`config.mk`:
```
export PLATFORM = asap7
export DESIGN_NAME = dmem_requester
export DESIGN_NICKNAME = d
export VERILOG_FILES = /design/src/rtl/dmem_requester.sv
export SDC_FILE = /design/constraint.sdc
export NUM_CORES = 1
export LEC_CHECK = 0
export BUFFER_PORTS_ARGS = -buffer_cell BUFx4_ASAP7_75t_R
export CAP_MARGIN = 30
export CORE_ASPECT_RATIO = 0.75
export CORE_UTILIZATION = 45
export CORNER = BC
export DETAILED_ROUTE_END_ITERATION = 8
export HOLD_SLACK_MARGIN = 5.0
export PLACE_DENSITY_LB_ADDON = 0.12
export SYNTH_ARGS = -nofsm -noshare
export SYNTH_HDL_FRONTEND = slang
export SYNTH_SLANG_ARGS = --single-unit
```
`constraint.sdc`:
```
# times in ps, capacitances in fF
create_clock -name clk -period 280 [get_ports clk]
set_input_delay 28 -clock clk [delete_from_list [all_inputs] [get_ports clk]]
set_output_delay 28 -clock clk [all_outputs]
set_load 2 [all_outputs]
```
`src/rtl/dmem_requester.sv`:
```
`default_nettype none
// ============================================================================
// Module      : dmem_requester
// Description : Initiator side of the mem_itf data port. Accepts a single
//               RV32I load/store from the LSU, issues one aligned word request
//               (addr/rmask/wmask/wdata) for exactly one cycle, waits for
//               mem_resp, then returns aligned and extended load data with
//               the request tag. Misaligned or illegal-funct3 requests never
//               reach memory, and a watchdog aborts a stalled memory.
// Ports       : clk, rst_n               clock, async active-low reset
//               req_valid/req_ready      LSU request handshake
//               req_we/funct3/addr/wdata/tag  request payload
//               flush                    discard in-flight/pending response
//               rsp_valid/rsp_ready      LSU response handshake
//               rsp_data/rsp_tag/rsp_exc response payload
//               timeout_err              sticky watchdog flag
//               mem_addr/rmask/wmask/wdata  memory request (one-cycle masks)
//               mem_rdata/mem_resp       memory completion
// Revision    : 1.0 - initial release
// ============================================================================
module dmem_requester #(
  parameter int TAG_W   = 4,
  parameter int TIMEOUT = 1024
) (
  input  logic             clk,
  input  logic             rst_n,
  input  logic             req_valid,
  output logic             req_ready,
  input  logic             req_we,
  input  logic [2:0]       req_funct3,
  input  logic [31:0]      req_addr,
  input  logic [31:0]      req_wdata,
  input  logic [TAG_W-1:0] req_tag,
  input  logic             flush,
  output logic             rsp_valid,
  input  logic             rsp_ready,
  output logic [31:0]      rsp_data,
  output logic [TAG_W-1:0] rsp_tag,
  output logic             rsp_exc,
  output logic             timeout_err,
  output logic [31:0]      mem_addr,
  output logic [3:0]       mem_rmask,
  output logic [3:0]       mem_wmask,
  output logic [31:0]      mem_wdata,
  input  logic [31:0]      mem_rdata,
  input  logic             mem_resp
);

  // Counter only needs to reach TIMEOUT-1; keep at least one bit when disabled.
  localparam int CNT_W = (TIMEOUT > 1) ? $clog2(TIMEOUT) : 1;
  localparam logic [CNT_W-1:0] c_cnt_last = CNT_W'((TIMEOUT > 0) ? TIMEOUT - 1 : 0);

  typedef enum logic [1:0] {
    ST_IDLE = 2'd0,
    ST_REQ  = 2'd1,
    ST_WAIT = 2'd2,
    ST_DONE = 2'd3
  } state_t;

  state_t             r_state,       w_state_nxt;
  logic               r_kill,        w_kill_nxt;
  logic               r_timeout_err, w_timeout_err_nxt;
  logic [1:0]         r_off,         w_off_nxt;
  logic [2:0]         r_funct3,      w_funct3_nxt;
  logic               r_we,          w_we_nxt;
  logic [CNT_W-1:0]   r_cnt,         w_cnt_nxt;
  logic [31:0]        r_mem_addr,    w_mem_addr_nxt;
  logic [3:0]         r_mem_rmask,   w_mem_rmask_nxt;
  logic [3:0]         r_mem_wmask,   w_mem_wmask_nxt;
  logic [31:0]        r_mem_wdata,   w_mem_wdata_nxt;
  logic               r_rsp_valid,   w_rsp_valid_nxt;
  logic [31:0]        r_rsp_data,    w_rsp_data_nxt;
  logic [TAG_W-1:0]   r_rsp_tag,     w_rsp_tag_nxt;
  logic               r_rsp_exc,     w_rsp_exc_nxt;

  logic [1:0]  w_size;
  logic [1:0]  w_req_off;
  logic        w_illegal;
  logic        w_misal;
  logic [3:0]  w_mask;
  logic [31:0] w_wdata_sh;
  logic [31:0] w_rdata_sh;
  logic [31:0] w_load_data;
  logic        w_kill_eff;
  logic        w_accept;

  assign req_ready   = (r_state == ST_IDLE) && !flush;
  assign w_accept    = req_valid && req_ready;

  assign rsp_valid   = r_rsp_valid;
  assign rsp_data    = r_rsp_data;
  assign rsp_tag     = r_rsp_tag;
  assign rsp_exc     = r_rsp_exc;
  assign timeout_err = r_timeout_err;
  assign mem_addr    = r_mem_addr;
  assign mem_rmask   = r_mem_rmask;
  assign mem_wmask   = r_mem_wmask;
  assign mem_wdata   = r_mem_wdata;

  // Request decode: funct3[1:0] is the access size, funct3[2] the unsigned flag.
  assign w_size     = req_funct3[1:0];
  assign w_req_off  = req_addr[1:0];
  assign w_illegal  = req_we ? (req_funct3[2] || (w_size == 2'b11))
                             : ((w_size == 2'b11) || (req_funct3[2] && req_funct3[1]));
  assign w_misal    = ((w_size == 2'b01) && w_req_off[0]) ||
                      ((w_size == 2'b10) && (w_req_off != 2'b00));
  assign w_wdata_sh = req_wdata << {w_req_off, 3'b000};

  always_comb begin
    w_mask = 4'b1111;
    case (w_size)
      2'b00:   w_mask = 4'b0001 << w_req_off;
      2'b01:   w_mask = 4'b0011 << w_req_off;
      default: w_mask = 4'b1111;
    endcase
  end

  // Load extraction uses the latched offset/funct3 of the outstanding request.
  assign w_rdata_sh = mem_rdata >> {r_off, 3'b000};

  always_comb begin
    w_load_data = w_rdata_sh;
    case (r_funct3)
      3'b000:  w_load_data = {{24{w_rdata_sh[7]}},  w_rdata_sh[7:0]};
      3'b100:  w_load_data = {24'd0,                w_rdata_sh[7:0]};
      3'b001:  w_load_data = {{16{w_rdata_sh[15]}}, w_rdata_sh[15:0]};
      3'b101:  w_load_data = {16'd0,                w_rdata_sh[15:0]};
      default: w_load_data = w_rdata_sh;
    endcase
  end

  // A flush arriving in the same cycle as the completion also kills it.
  assign w_kill_eff = r_kill || flush;

  always_comb begin
    w_state_nxt       = r_state;
    w_kill_nxt        = r_kill;
    w_timeout_err_nxt = r_timeout_err;
    w_off_nxt         = r_off;
    w_funct3_nxt      = r_funct3;
    w_we_nxt          = r_we;
    w_cnt_nxt         = r_cnt;
    w_mem_addr_nxt    = r_mem_addr;
    w_mem_rmask_nxt   = r_mem_rmask;
    w_mem_wmask_nxt   = r_mem_wmask;
    w_mem_wdata_nxt   = r_mem_wdata;
    w_rsp_valid_nxt   = r_rsp_valid;
    w_rsp_data_nxt    = r_rsp_data;
    w_rsp_tag_nxt     = r_rsp_tag;
    w_rsp_exc_nxt     = r_rsp_exc;

    case (r_state)
      ST_IDLE: begin
        w_kill_nxt = 1'b0;
        if (w_accept) begin
          w_off_nxt     = w_req_off;
          w_funct3_nxt  = req_funct3;
          w_we_nxt      = req_we;
          w_rsp_tag_nxt = req_tag;
          if (w_illegal || w_misal) begin
            // Rejected before memory: answer directly with an exception.
            w_state_nxt     = ST_DONE;
            w_rsp_valid_nxt = 1'b1;
            w_rsp_exc_nxt   = 1'b1;
            w_rsp_data_nxt  = 32'd0;
          end else begin
            w_state_nxt     = ST_REQ;
            w_mem_addr_nxt  = {req_addr[31:2], 2'b00};
            w_mem_rmask_nxt = req_we ? 4'b0000 : w_mask;
            w_mem_wmask_nxt = req_we ? w_mask  : 4'b0000;
            w_mem_wdata_nxt = req_we ? w_wdata_sh : 32'd0;
          end
        end
      end

      ST_REQ: begin
        // Masks are live for this single cycle; any mem_resp here is ignored.
        w_state_nxt     = ST_WAIT;
        w_mem_rmask_nxt = 4'b0000;
        w_mem_wmask_nxt = 4'b0000;
        w_cnt_nxt       = '0;
        if (flush) w_kill_nxt = 1'b1;
      end

      ST_WAIT: begin
        if (mem_resp) begin
          if (w_kill_eff) begin
            w_state_nxt = ST_IDLE;
            w_kill_nxt  = 1'b0;
          end else begin
            w_state_nxt     = ST_DONE;
            w_rsp_valid_nxt = 1'b1;
            w_rsp_exc_nxt   = 1'b0;
            w_rsp_data_nxt  = r_we ? 32'd0 : w_load_data;
          end
        end else if ((TIMEOUT != 0) && (r_cnt == c_cnt_last)) begin
          w_timeout_err_nxt = 1'b1;
          if (w_kill_eff) begin
            w_state_nxt = ST_IDLE;
            w_kill_nxt  = 1'b0;
          end else begin
            w_state_nxt     = ST_DONE;
            w_rsp_valid_nxt = 1'b1;
            w_rsp_exc_nxt   = 1'b1;
            w_rsp_data_nxt  = 32'd0;
          end
        end else begin
          w_cnt_nxt = r_cnt + CNT_W'(1);
          if (flush) w_kill_nxt = 1'b1;
        end
      end

      ST_DONE: begin
        // Flush together with rsp_ready is simply a consumed response.
        if (rsp_ready || flush) begin
          w_state_nxt     = ST_IDLE;
          w_rsp_valid_nxt = 1'b0;
        end
      end

      default: begin
        w_state_nxt = ST_IDLE;
      end
    endcase
  end

  always_ff @(posedge clk or negedge rst_n) begin
    if (!rst_n) begin
      r_state       <= ST_IDLE;
      r_kill        <= 1'b0;
      r_timeout_err <= 1'b0;
      r_off         <= 2'b00;
      r_funct3      <= 3'b000;
      r_we          <= 1'b0;
      r_cnt         <= '0;
      r_mem_addr    <= 32'd0;
      r_mem_rmask   <= 4'b0000;
      r_mem_wmask   <= 4'b0000;
      r_mem_wdata   <= 32'd0;
      r_rsp_valid   <= 1'b0;
      r_rsp_data    <= 32'd0;
      r_rsp_tag     <= '0;
      r_rsp_exc     <= 1'b0;
    end else begin
      r_state       <= w_state_nxt;
      r_kill        <= w_kill_nxt;
      r_timeout_err <= w_timeout_err_nxt;
      r_off         <= w_off_nxt;
      r_funct3      <= w_funct3_nxt;
      r_we          <= w_we_nxt;
      r_cnt         <= w_cnt_nxt;
      r_mem_addr    <= w_mem_addr_nxt;
      r_mem_rmask   <= w_mem_rmask_nxt;
      r_mem_wmask   <= w_mem_wmask_nxt;
      r_mem_wdata   <= w_mem_wdata_nxt;
      r_rsp_valid   <= w_rsp_valid_nxt;
      r_rsp_data    <= w_rsp_data_nxt;
      r_rsp_tag     <= w_rsp_tag_nxt;
      r_rsp_exc     <= w_rsp_exc_nxt;
    end
  end

endmodule
`default_nettype wire
```
=== After elaboration in Yosys (flattened, before gate mapping) ===
Index checks and enable logic that the tools add are counted.

* Add/subtract/negate cells: 1
* Eq/ne operators: 18
* Shift-type cells: 4
* Muxes and demuxes: 47
* Bitwise gates (word level): 2
* Reduce and logical (&&, ||, !) cells: 29

{| class="wikitable"
|+ Operators by type and width
! cell !! count
|-
| $mux W32 || 8
|-
| $pmux W32 S4 || 1
|-
| $pmux W32 S2 || 1
|-
| $shl A32 B5 Y32 || 1
|-
| $shr A32 B5 Y32 || 1
|-
| $mux W4 || 6
|-
| $pmux W4 S2 || 3
|-
| $mux W10 || 2
|-
| $pmux W10 S2 || 1
|-
| $mux W1 || 15
|-
| $reduce_and A3 Y1 || 5
|-
| $mux W2 || 6
|-
| $ne A2 B2 Y1 const B || 6
|-
| $add A10 B1 Y10 const B || 1
|-
| $eq A10 B10 Y1 const B || 1
|-
| $reduce_and A5 Y1 || 2
|-
| $eq A2 B2 Y1 const B || 4
|-
| $pmux W2 S4 || 1
|-
| $reduce_bool A2 Y1 || 4
|-
| $eq A3 B3 Y1 const B || 2
|-
| $logic_or A1 B1 Y1 || 6
|-
| $pmux W1 S3 || 2
|-
| $reduce_bool A3 Y1 || 2
|-
| $logic_and A1 B1 Y1 || 5
|-
| other kinds (12) || 15
|}

* Register bits after elaboration: 128
* Bits of input ports: 110
* Word-level logic and storage cells: 116

=== Logic depth before layout (Yosys ltp) ===
Gate-level depths: netlist of the first run.

* Word-level depth: 7
* Depth in mapped cells: 8
* Mapped depth without buffers: 5

=== Worst setup path after synthesis of the first run ===
OpenSTA, ideal clock, no wires.

* Path type: register to register
* Start point: register r_cnt[0]
* End point: register r_rsp_data[30], in the netlist rsp_data[30]
* Setup time: 14.6 ps
* Data arrival time: 195.5 ps
* Path slack: 69.8 ps
* Stages on the path, launching flop included: 8
* Buffers on the path: 2
* Cells stage by stage: DFFASRHQNx1 OR3x4 NOR3x1 OA211x2 BUFx6f BUFx3 AO21x1 OA21x2

* Cells in the longest elaborated chain, start to end: 3

{| class="wikitable"
|+ Ends and longest elaborated chain
! item !! RTL line !! RTL
|-
| start, declared || 66 || <nowiki>logic [CNT_W-1:0] r_cnt, w_cnt_nxt;</nowiki>
|-
| start signal, assigned || 251 || <nowiki>r_cnt <= w_cnt_nxt;</nowiki>
|-
| $eq A10 B10 Y1 || 196 || <nowiki>end else if ((TIMEOUT != 0) && (r_cnt == c_cnt_last)) begin</nowiki>
|-
| $ne A3 B3 Y1 (no line) || -- ||
|-
| $reduce_and A5 Y1 (no line) || -- ||
|-
| end signal, assigned || 257 || <nowiki>r_rsp_data <= w_rsp_data_nxt;</nowiki>
|-
| end, declared || 72 || <nowiki>logic [31:0] r_rsp_data, w_rsp_data_nxt;</nowiki>
|}

No other way between the ends.
A chain may end at the register's enable or synchronous reset.

=== Worst setup path after layout of the first run ===
* Start point: register r_state[1]
* End point: register r_rsp_data[30], in the netlist rsp_data[30]

* Cells in the longest elaborated chain, start to end: 5
* Elaborated cells between the ends (all ways): 11

{| class="wikitable"
|+ Ends and longest elaborated chain
! item !! RTL line !! RTL
|-
| start, declared || 60 || <nowiki>state_t r_state, w_state_nxt;</nowiki>
|-
| start signal, assigned || 245 || <nowiki>r_state <= w_state_nxt;</nowiki>
|-
| $logic_not A2 Y1 || 87, 152 ||
|-
| $logic_and A1 B1 Y1 || 87 || <nowiki>assign req_ready = (r_state == ST_IDLE) && !flush;</nowiki>
|-
| $logic_and A1 B1 Y1 || 88 || <nowiki>assign w_accept = req_valid && req_ready;</nowiki>
|-
| $ne A2 B2 Y1 (no line) || -- ||
|-
| $reduce_and A5 Y1 (no line) || -- ||
|}

Parallel ways exist; a longest one is shown, timed or not.

==> summary.txt, run 1 <==
Detailed routing
  • DRT M2 WL: 1230 µm
  • Post-DRT Antenna Nets: 0
  • M4 Routed Length: between 300 and 400 µm
  • Total number of vias: ~9600
  • DRC: 0
  • M3 WL: about 1200 µm
  • WL final: approximately 3000 µm
  • Routed len/inst: 2.16 µm
  • DRT iter0 DRCs: 244
  • DR vias/cell: slightly below 7
  • First-pass DRT Iterations: 4

Placed design
  • HPWL after DPL: ~2100 µm
  • Placement Setup Slack: between 40 and 50 ps
  • Routability Congestion: 0.585
  • Buffers on Ports: approximately 220

Yosys
  • Simple-gate portion of the synthesized area: a little under a fifth
  • Seq cells post-synth: roughly 130
  • Asr flop ratio synth: 100%
  • Largest family of logic cells by synthesized area: compound AO/OA/AOI/OAI gates
  • Cell Area, Synth: about 110 µm²
  • Synth warn: 1
  • Compound-Gate Fraction of Synth Area: between 20% and 30%
  • Avg Cell Area, Syn: about 0.13 µm²
  • Unique masters post-synth: between 40 and 50
  • Sequential fraction of the synthesis area: a little over two fifths
  • Synth Instances: ~850
  • Adder-Cell Fraction of Synth Area: 0%
  • XOR/XNOR Fraction of Synth Area: 0%
  • Predominant post-synthesis flop cell: DFFASRHQNx1

Global routing
  • Global-route wire length before repair: around 4600 µm
  • Vias in the first global route: 8587
  • GRT overflow: 0
  • Pin count of the biggest net entering global routing: 64
  • GRT Total Usage: a little under an eighth

Floorplanning
  • Core Area: between 200 and 250 µm²
  • Site Rows: 50
  • Initial Utilization: 45.8%
  • IO Pins: ~220
  • Die area: 319 µm²
  • Die X: ~20 µm
  • Die height: between 15 and 20 µm

Worst setup path
  • Crit Path Category: reg -> reg
  • Critical Path AT: roughly 300 ps
  • Crit start category: flip-flop
  • CP Max Fanout: 25
  • R2R depth: 5
  • Worst EP required: between 300 and 400 ps
  • Critical path capture point type: flip-flop

Timing
  • Relative slew slack: between 40% and 50%
  • Fin. max-slew vios: 0
  • Tcrit/Tclk final: roughly 89%
  • Hold Fails Final Rpt: 0
  • Maximum clock frequency: around 4 GHz
  • RSZ-0062 raised after global routing: no
  • Worst Skew: 4.24 ps
  • Final TNS setup: 0 ps
  • Hold slack final: roughly 8.4 ps
  • Worst setup margin: 29.7 ps
  • Fin crit period: between 200 and 300 ps
  • Final setup viols: 0
  • Actual slew at the worst max-slew pin: 182 ps

Clock network
  • Sinks on Clock Net: about 130
  • CTS tree: built
  • CTS root buf: BUFx4
  • Setup bufs post-CTS: 0
  • Reg clk slew, reported paths: about 12 ps
  • CTS buffer count: 17
  • Post-cts resize count: 0
  • CTS Hold Bufs: between 90 and 100
  • Clock Tree Buf Depth: 2
  • # H-tree levels: 4
  • Worst skew pair latency: ~63 ps

Power and ir drop
  • Peak VDD IR: about 7.6 mV
  • Power per Cell Area: roughly 27000 nW/µm²
  • Leakage power total: 83.0 nW

Min path
  • Hold crit path type: in -> reg
  • Hold Path Depth: 4

Layout
  • Most frequent cells in the layout: 220 x BUFx4, 158 x AO21x1, 131 x INVx1, 128 x DFFASRHQNx1, 128 x TIEHIx1
  • Share of layout cells above drive strength 1: approximately 44%
  • Most common cell after layout, fill and taps aside: BUFx4
  • Area delta synth->final: 35.9%
  • Final core utilization: between 60% and 70%
  • Register area: about 49 µm²
  • # fillers: 1352
  • Diode count: 0
  • Multi-input logic area: around 53 µm²
  • Final nets: between 1000 and 1500

Outcome
  • Status: finished clean

Flow run
  • Max-Cap Viols: 0
==> sequential cells by signal, summed over array words and instances, names as in the netlist <==
register,cells
rsp_valid,1
timeout_err,1
r_we,1
rsp_tag,4
mem_wmask,4
r_kill,1
rsp_exc,1
mem_addr,30
r_funct3,3
mem_wdata,32
r_off,2
r_state,2
rsp_data,32
mem_rmask,4
r_cnt,10
==> cell families (layout without fill, tap and decap cells) <==
| logic type | Yosys count | after routing |
|---|---|---|
| flip-flops | 128 | 128 |
| AO/OA/AOI/OAI | 289 | 289 |
| other | 2 | 130 |
| AND/OR/NAND/NOR | 234 | 234 |
| buffers and inverters | 192 | 507 |
==> routing by layer <==
| layer | up-vias | share of wire (%) | global-route usage, % |
|---|---|---|---|
| M7 | - | 0 | 0 |
| M6 | 0 | 0 | 0 |
| M5 | 0 | 4.1 | 3.07 |
| M4 | 135 | 13 | 4.78 |
| M3 | 720 | 42 | 19.0 |
| M2 | 5152 | 41 | 29.3 |
| M1 | 3579 | - | - |
==> final timing paths <==
path                                         start                        end  slack [ps]
min reg2reg                timeout_err$_DFFE_PN0P_    timeout_err$_DFFE_PN0P_          38
max reg2reg                 r_state[1]$_DFFE_PN0P_   rsp_data[30]$_DFFE_PN0P_          30
max in group asynchronous                    rst_n       r_cnt[9]$_DFFE_PN0P_         170
max                         r_state[1]$_DFFE_PN0P_   rsp_data[30]$_DFFE_PN0P_          30
min                                  req_wdata[14]  mem_wdata[22]$_DFFE_PN0P_           8
min in group asynchronous                    rst_n     rsp_tag[3]$_DFFE_PN0P_          12
==> cell type report <==
cell class | instances | area share [%]
clock buffer | 21 | 2.77
clock inverter | 10 | 0.589
inverter | 134 | 3.91
multi-input combinational | 523 | 34.7
sequential | 128 | 31.6
tap | 100 | 1.90
tie | 130 | 3.71
timing repair buffer | 342 | 20.8
==> synthesized netlist by cell type, types with 2 or more instances <==
| library cell | count | share of area [%] |
|---|---|---|
| OA21x2 | 44 | 4.0 |
| AND4x1 | 6 | 0.54 |
| AO221x1 | 2 | 0.26 |
| AOI211x1 | 8 | 1.2 |
| BUFx3 | 6 | 0.47 |
| BUFx4f | 2 | 0.21 |
| AO31x2 | 8 | 1.7 |
| NAND2x2 | 4 | 0.52 |
| OR4x1 | 2 | 0.18 |
| DFFASRHQNx1 | 128 | 43 |
| OR3x1 | 12 | 0.93 |
| AOI21x1 | 13 | 1.3 |
| BUFx2 | 44 | 2.8 |
| OR2x2 | 6 | 0.47 |
| OR5x1 | 3 | 0.31 |
| AND2x2 | 81 | 6.3 |
| AO22x1 | 9 | 1.0 |
| AOI22x1 | 2 | 0.26 |
| INVx2 | 2 | 0.10 |
| OR3x4 | 2 | 0.23 |
| OR3x2 | 3 | 0.27 |
| INVx1 | 131 | 5.1 |
| BUFx6f | 4 | 0.52 |
| OAI21x1 | 7 | 0.72 |
| OA211x2 | 19 | 2.0 |
| AND4x2 | 2 | 0.21 |
| OA31x2 | 16 | 3.1 |
| NAND2x1 | 13 | 1.0 |
| AND3x1 | 88 | 6.8 |
| NOR2x1 | 7 | 0.54 |
| AO21x1 | 158 | 12 |
==> report_power, final <==
group / total (W) / switching (W) / internal [W]
Combinational: 0.00217 / 0.00105 / 0.00112
Clock: 0.000764 / 0.000317 / 0.000447
Sequential: 0.00114 / 0.000138 / 0.00101
Total: 0.00408 / 0.00150 / 0.00258
==> stage by stage <==
stage,instance area [µm²],total power (W),cells
final,153,0.00408,1388
after global routing,153,0.00421,1388
after CTS,153,0.00409,1385
after detailed placement,141,0.00329,1258
after global placement,141,0.00328,1258
after floorplan,118,0.00268,973
==> worst max-delay path, stage by stage, from the launching register on <==
cell and delay (ps):
DFFASRHQNx1 64, BUFx3 28, OR3x1 27, OA211x2 32, NAND2x2 43, OA21x2 30
Power figures use the tool's default switching activity.
==> run 2: changes to the inputs <==
--- a/config.mk
+++ b/config.mk
@@ -5,7 +5,7 @@
 export SDC_FILE = /design/constraint.sdc
 export NUM_CORES = 1
 export LEC_CHECK = 0
-export BUFFER_PORTS_ARGS = -buffer_cell BUFx4_ASAP7_75t_R
+export BUFFER_PORTS_ARGS = -buffer_cell BUFx2_ASAP7_75t_R
 export CAP_MARGIN = 30
 export CORE_ASPECT_RATIO = 0.75
 export CORE_UTILIZATION = 45
==> run 2 against run 1 <==
Effect of this change: register-to-register slack better by 2 ps; global-route usage up 0.10 points; maximum frequency rose by 0.74%; clock skew down 0.88 ps; wire length decreased by 0.13%; first-iteration DRC count grew 13%; cell count up 0.94%; critical path depth unchanged; worst hold slack lost 3.1 ps; largest cell class unchanged.
==> summary.txt, run 2 (synthesis gave the netlist of run 1 again) <==
Outcome
  • Status: finished clean

Global routing
  • Global-route wire length before repair: 4610 µm (+0.55%)
  • GR M3 Demand/Resource: 19.3% (+0.33 points)
  • M2 GRT Util: 30.4% (+1.0 points)
  • GRT overflow: 0 (unchanged)
  • Pin count of the biggest net entering global routing: 43 (-33%)
  • Busiest grt layer: M2
  • Vias in the first global route: 8585 (-0.023%)
  • GRT Total Usage: 11.4% (+0.10 points)
  • GRT M4 Usage: 3.99% (-0.79 points)

Timing
  • Final setup viols: 0 (unchanged)
  • Final TNS setup: 0 ps (unchanged)
  • Hold Fails Final Rpt: 0 (unchanged)
  • Hold slack final: 5.25 ps (-3.12 ps)
  • RSZ-0062 raised after global routing: no
  • Relative slew slack: 52.4% (+9.4 points)
  • Worst Skew: 3.36 ps (-0.881 ps)
  • Actual slew at the worst max-slew pin: 152 ps (-30.0 ps)
  • Fin crit period: 248 ps (-1.84 ps)
  • Maximum clock frequency: 4.02 GHz (+0.74%)
  • Tcrit/Tclk final: 88.7% (-0.66 points)
  • Fin. max-slew vios: 0 (unchanged)

Detailed routing
  • Post-DRT Antenna Nets: 0 (unchanged)
  • DRT M2 WL: 1250 µm (+1.3%)
  • M4 Routed Length: 379 µm (-3.8%)
  • DR vias/cell: 6.93 (+0.28%)
  • M3 WL: 1250 µm (about the same)
  • WL final: 3000 µm (-0.13%)
  • Total number of vias: 9703 (+1.2%)
  • First-pass DRT Iterations: 4 (unchanged)
  • Routed len/inst: 2.14 µm (-1.1%)
  • DRC: 0 (unchanged)
  • DRT iter0 DRCs: 275 (+13%)

Clock network
  • Sinks on Clock Net: 128 (unchanged)
  • Post-cts resize count: 0 (unchanged)
  • Reg clk slew, reported paths: 13 ps (+2 ps)
  • # H-tree levels: 4 (unchanged)
  • CTS buffer count: 17 (unchanged)
  • CTS root buf: BUFx4
  • CTS tree: built
  • Clock Tree Buf Depth: 2 (unchanged)
  • Worst skew pair latency: 62 ps (about the same)

Worst setup path
  • Critical Path AT: 296 ps (-2 ps)
  • Worst EP required: 328 ps (about the same)
  • Critical path capture point type: flip-flop
  • Crit Path Category: reg -> reg
  • CP Max Fanout: 19 (-24%)
  • Crit start category: flip-flop

Min path
  • Hold crit path type: in -> async

Floorplanning
  • Die X: 20.3 µm (unchanged)
  • Die area: 319 µm² (unchanged)
  • Die height: 15.7 µm (unchanged)
  • Site Rows: 50 (unchanged)
  • Initial Utilization: 45.8% (unchanged)
  • Core Area: 246 µm² (unchanged)
  • IO Pins: 222 (unchanged)

Placed design
  • HPWL after DPL: 2120 µm (+1.5%)
  • Routability Congestion: 0.588 (+0.41%)
  • Buffers on Ports: 219 (unchanged)

Layout
  • Most frequent cells in the layout: 329 x BUFx2, 158 x AO21x1, 131 x INVx1, 128 x DFFASRHQNx1, 128 x TIEHIx1
  • Share of layout cells above drive strength 1: 44.6% (+0.56 points)
  • Diode count: 0 (unchanged)
  • Final nets: 1398 (+0.87%)
  • Most common cell after layout, fill and taps aside: BUFx2
  • Final core utilization: 60.0% (-2.2 points)
  • Area delta synth->final: 31.1%
  • # fillers: 1388 (+2.7%)

Power and ir drop
  • Peak VDD IR: 7.55 mV (-0.47%)
  • Power Total: 0.00386 W (-5.4%)
  • Leakage power total: 76.0 nW (-8.5%)
  • Power per Cell Area: 26100 nW/µm² (-1.9%)

Flow run
  • Max-Cap Viols: 0 (unchanged)
[run 2: changes by cell type in the layout (fill, tap and decap cells not counted), sizes merged]
cell	delta
CKINVDC	+2
INV	+1
BUF	+10
[run 2: worst paths after layout]
check / start / end / slack, ps / cells after the start
min: rst_n / r_cnt[0]$_DFFE_PN0P_ / 5 / 4
min in group clk: req_wdata[20] / mem_wdata[28]$_DFFE_PN0P_ / 9 / 5
min reg2reg: timeout_err$_DFFE_PN0P_ / timeout_err$_DFFE_PN0P_ / 38 / 1
max: r_state[1]$_DFFE_PN0P_ / rsp_data[23]$_DFFE_PN0P_ / 32 / 5
max in group asynchronous: rst_n / mem_addr[9]$_DFFE_PN0P_ / 210 / 4
max reg2reg: r_state[1]$_DFFE_PN0P_ / rsp_data[23]$_DFFE_PN0P_ / 32 / 5
[run 2: per-layer routing]
metal / share of wire [%] / vias to the layer above
M1: - / 3604
M2: 42 / 5222
M3: 42 / 748
M4: 13 / 129
M5: 4.0 / 0
M6: 0 / 0
M7: 0 / -
[run 2: area by class of cell]
cell class,instances,area [µm²],share of cell area (%)
Tap cell,100,2.92,1.97
Multi-Input combinational cell,523,53.3,36.0
Inverter,134,5.99,4.05
Clock buffer,19,3.51,2.38
Tie cell,130,5.69,3.84
Sequential cell,128,48.5,32.8
Timing Repair Buffer,354,26.3,17.8
Clock inverter,13,1.71,1.15
[run 2: report_power, final]
part / total (W) / internal [W] / switching (W)
registers: 0.00115 / 0.00100 / 0.000149
clock network: 0.000710 / 0.000380 / 0.000331
logic: 0.00200 / 0.000947 / 0.00105
[run 2: repair_timing]
item / in CTS / in global routing
endpoints found under the hold margin: 101 / 0
setup buffers: 0 / 0
hold buffers: 109 / 0
[run 2: critical path, cell delays in order, from the launching register on]
cell,delay [ps]
DFFASRHQNx1,68
INVx2,29
AND2x4,22
AND3x1,55
OA31x2,34
OA21x2,15
[run 2: metrics by stage]
| stage | area, µm² | setup WS [ps] | instances |
|---|---|---|---|
| after CTS | 148 | 39.9 | 1401 |
| after detailed placement | 135 | 41.4 | 1260 |
| final | 148 | 31.5 | 1401 |
| after global routing | 148 | 25.8 | 1401 |
| after global placement | 135 | 42.5 | 1260 |
| after floorplan | 118 | 69.8 | 973 |
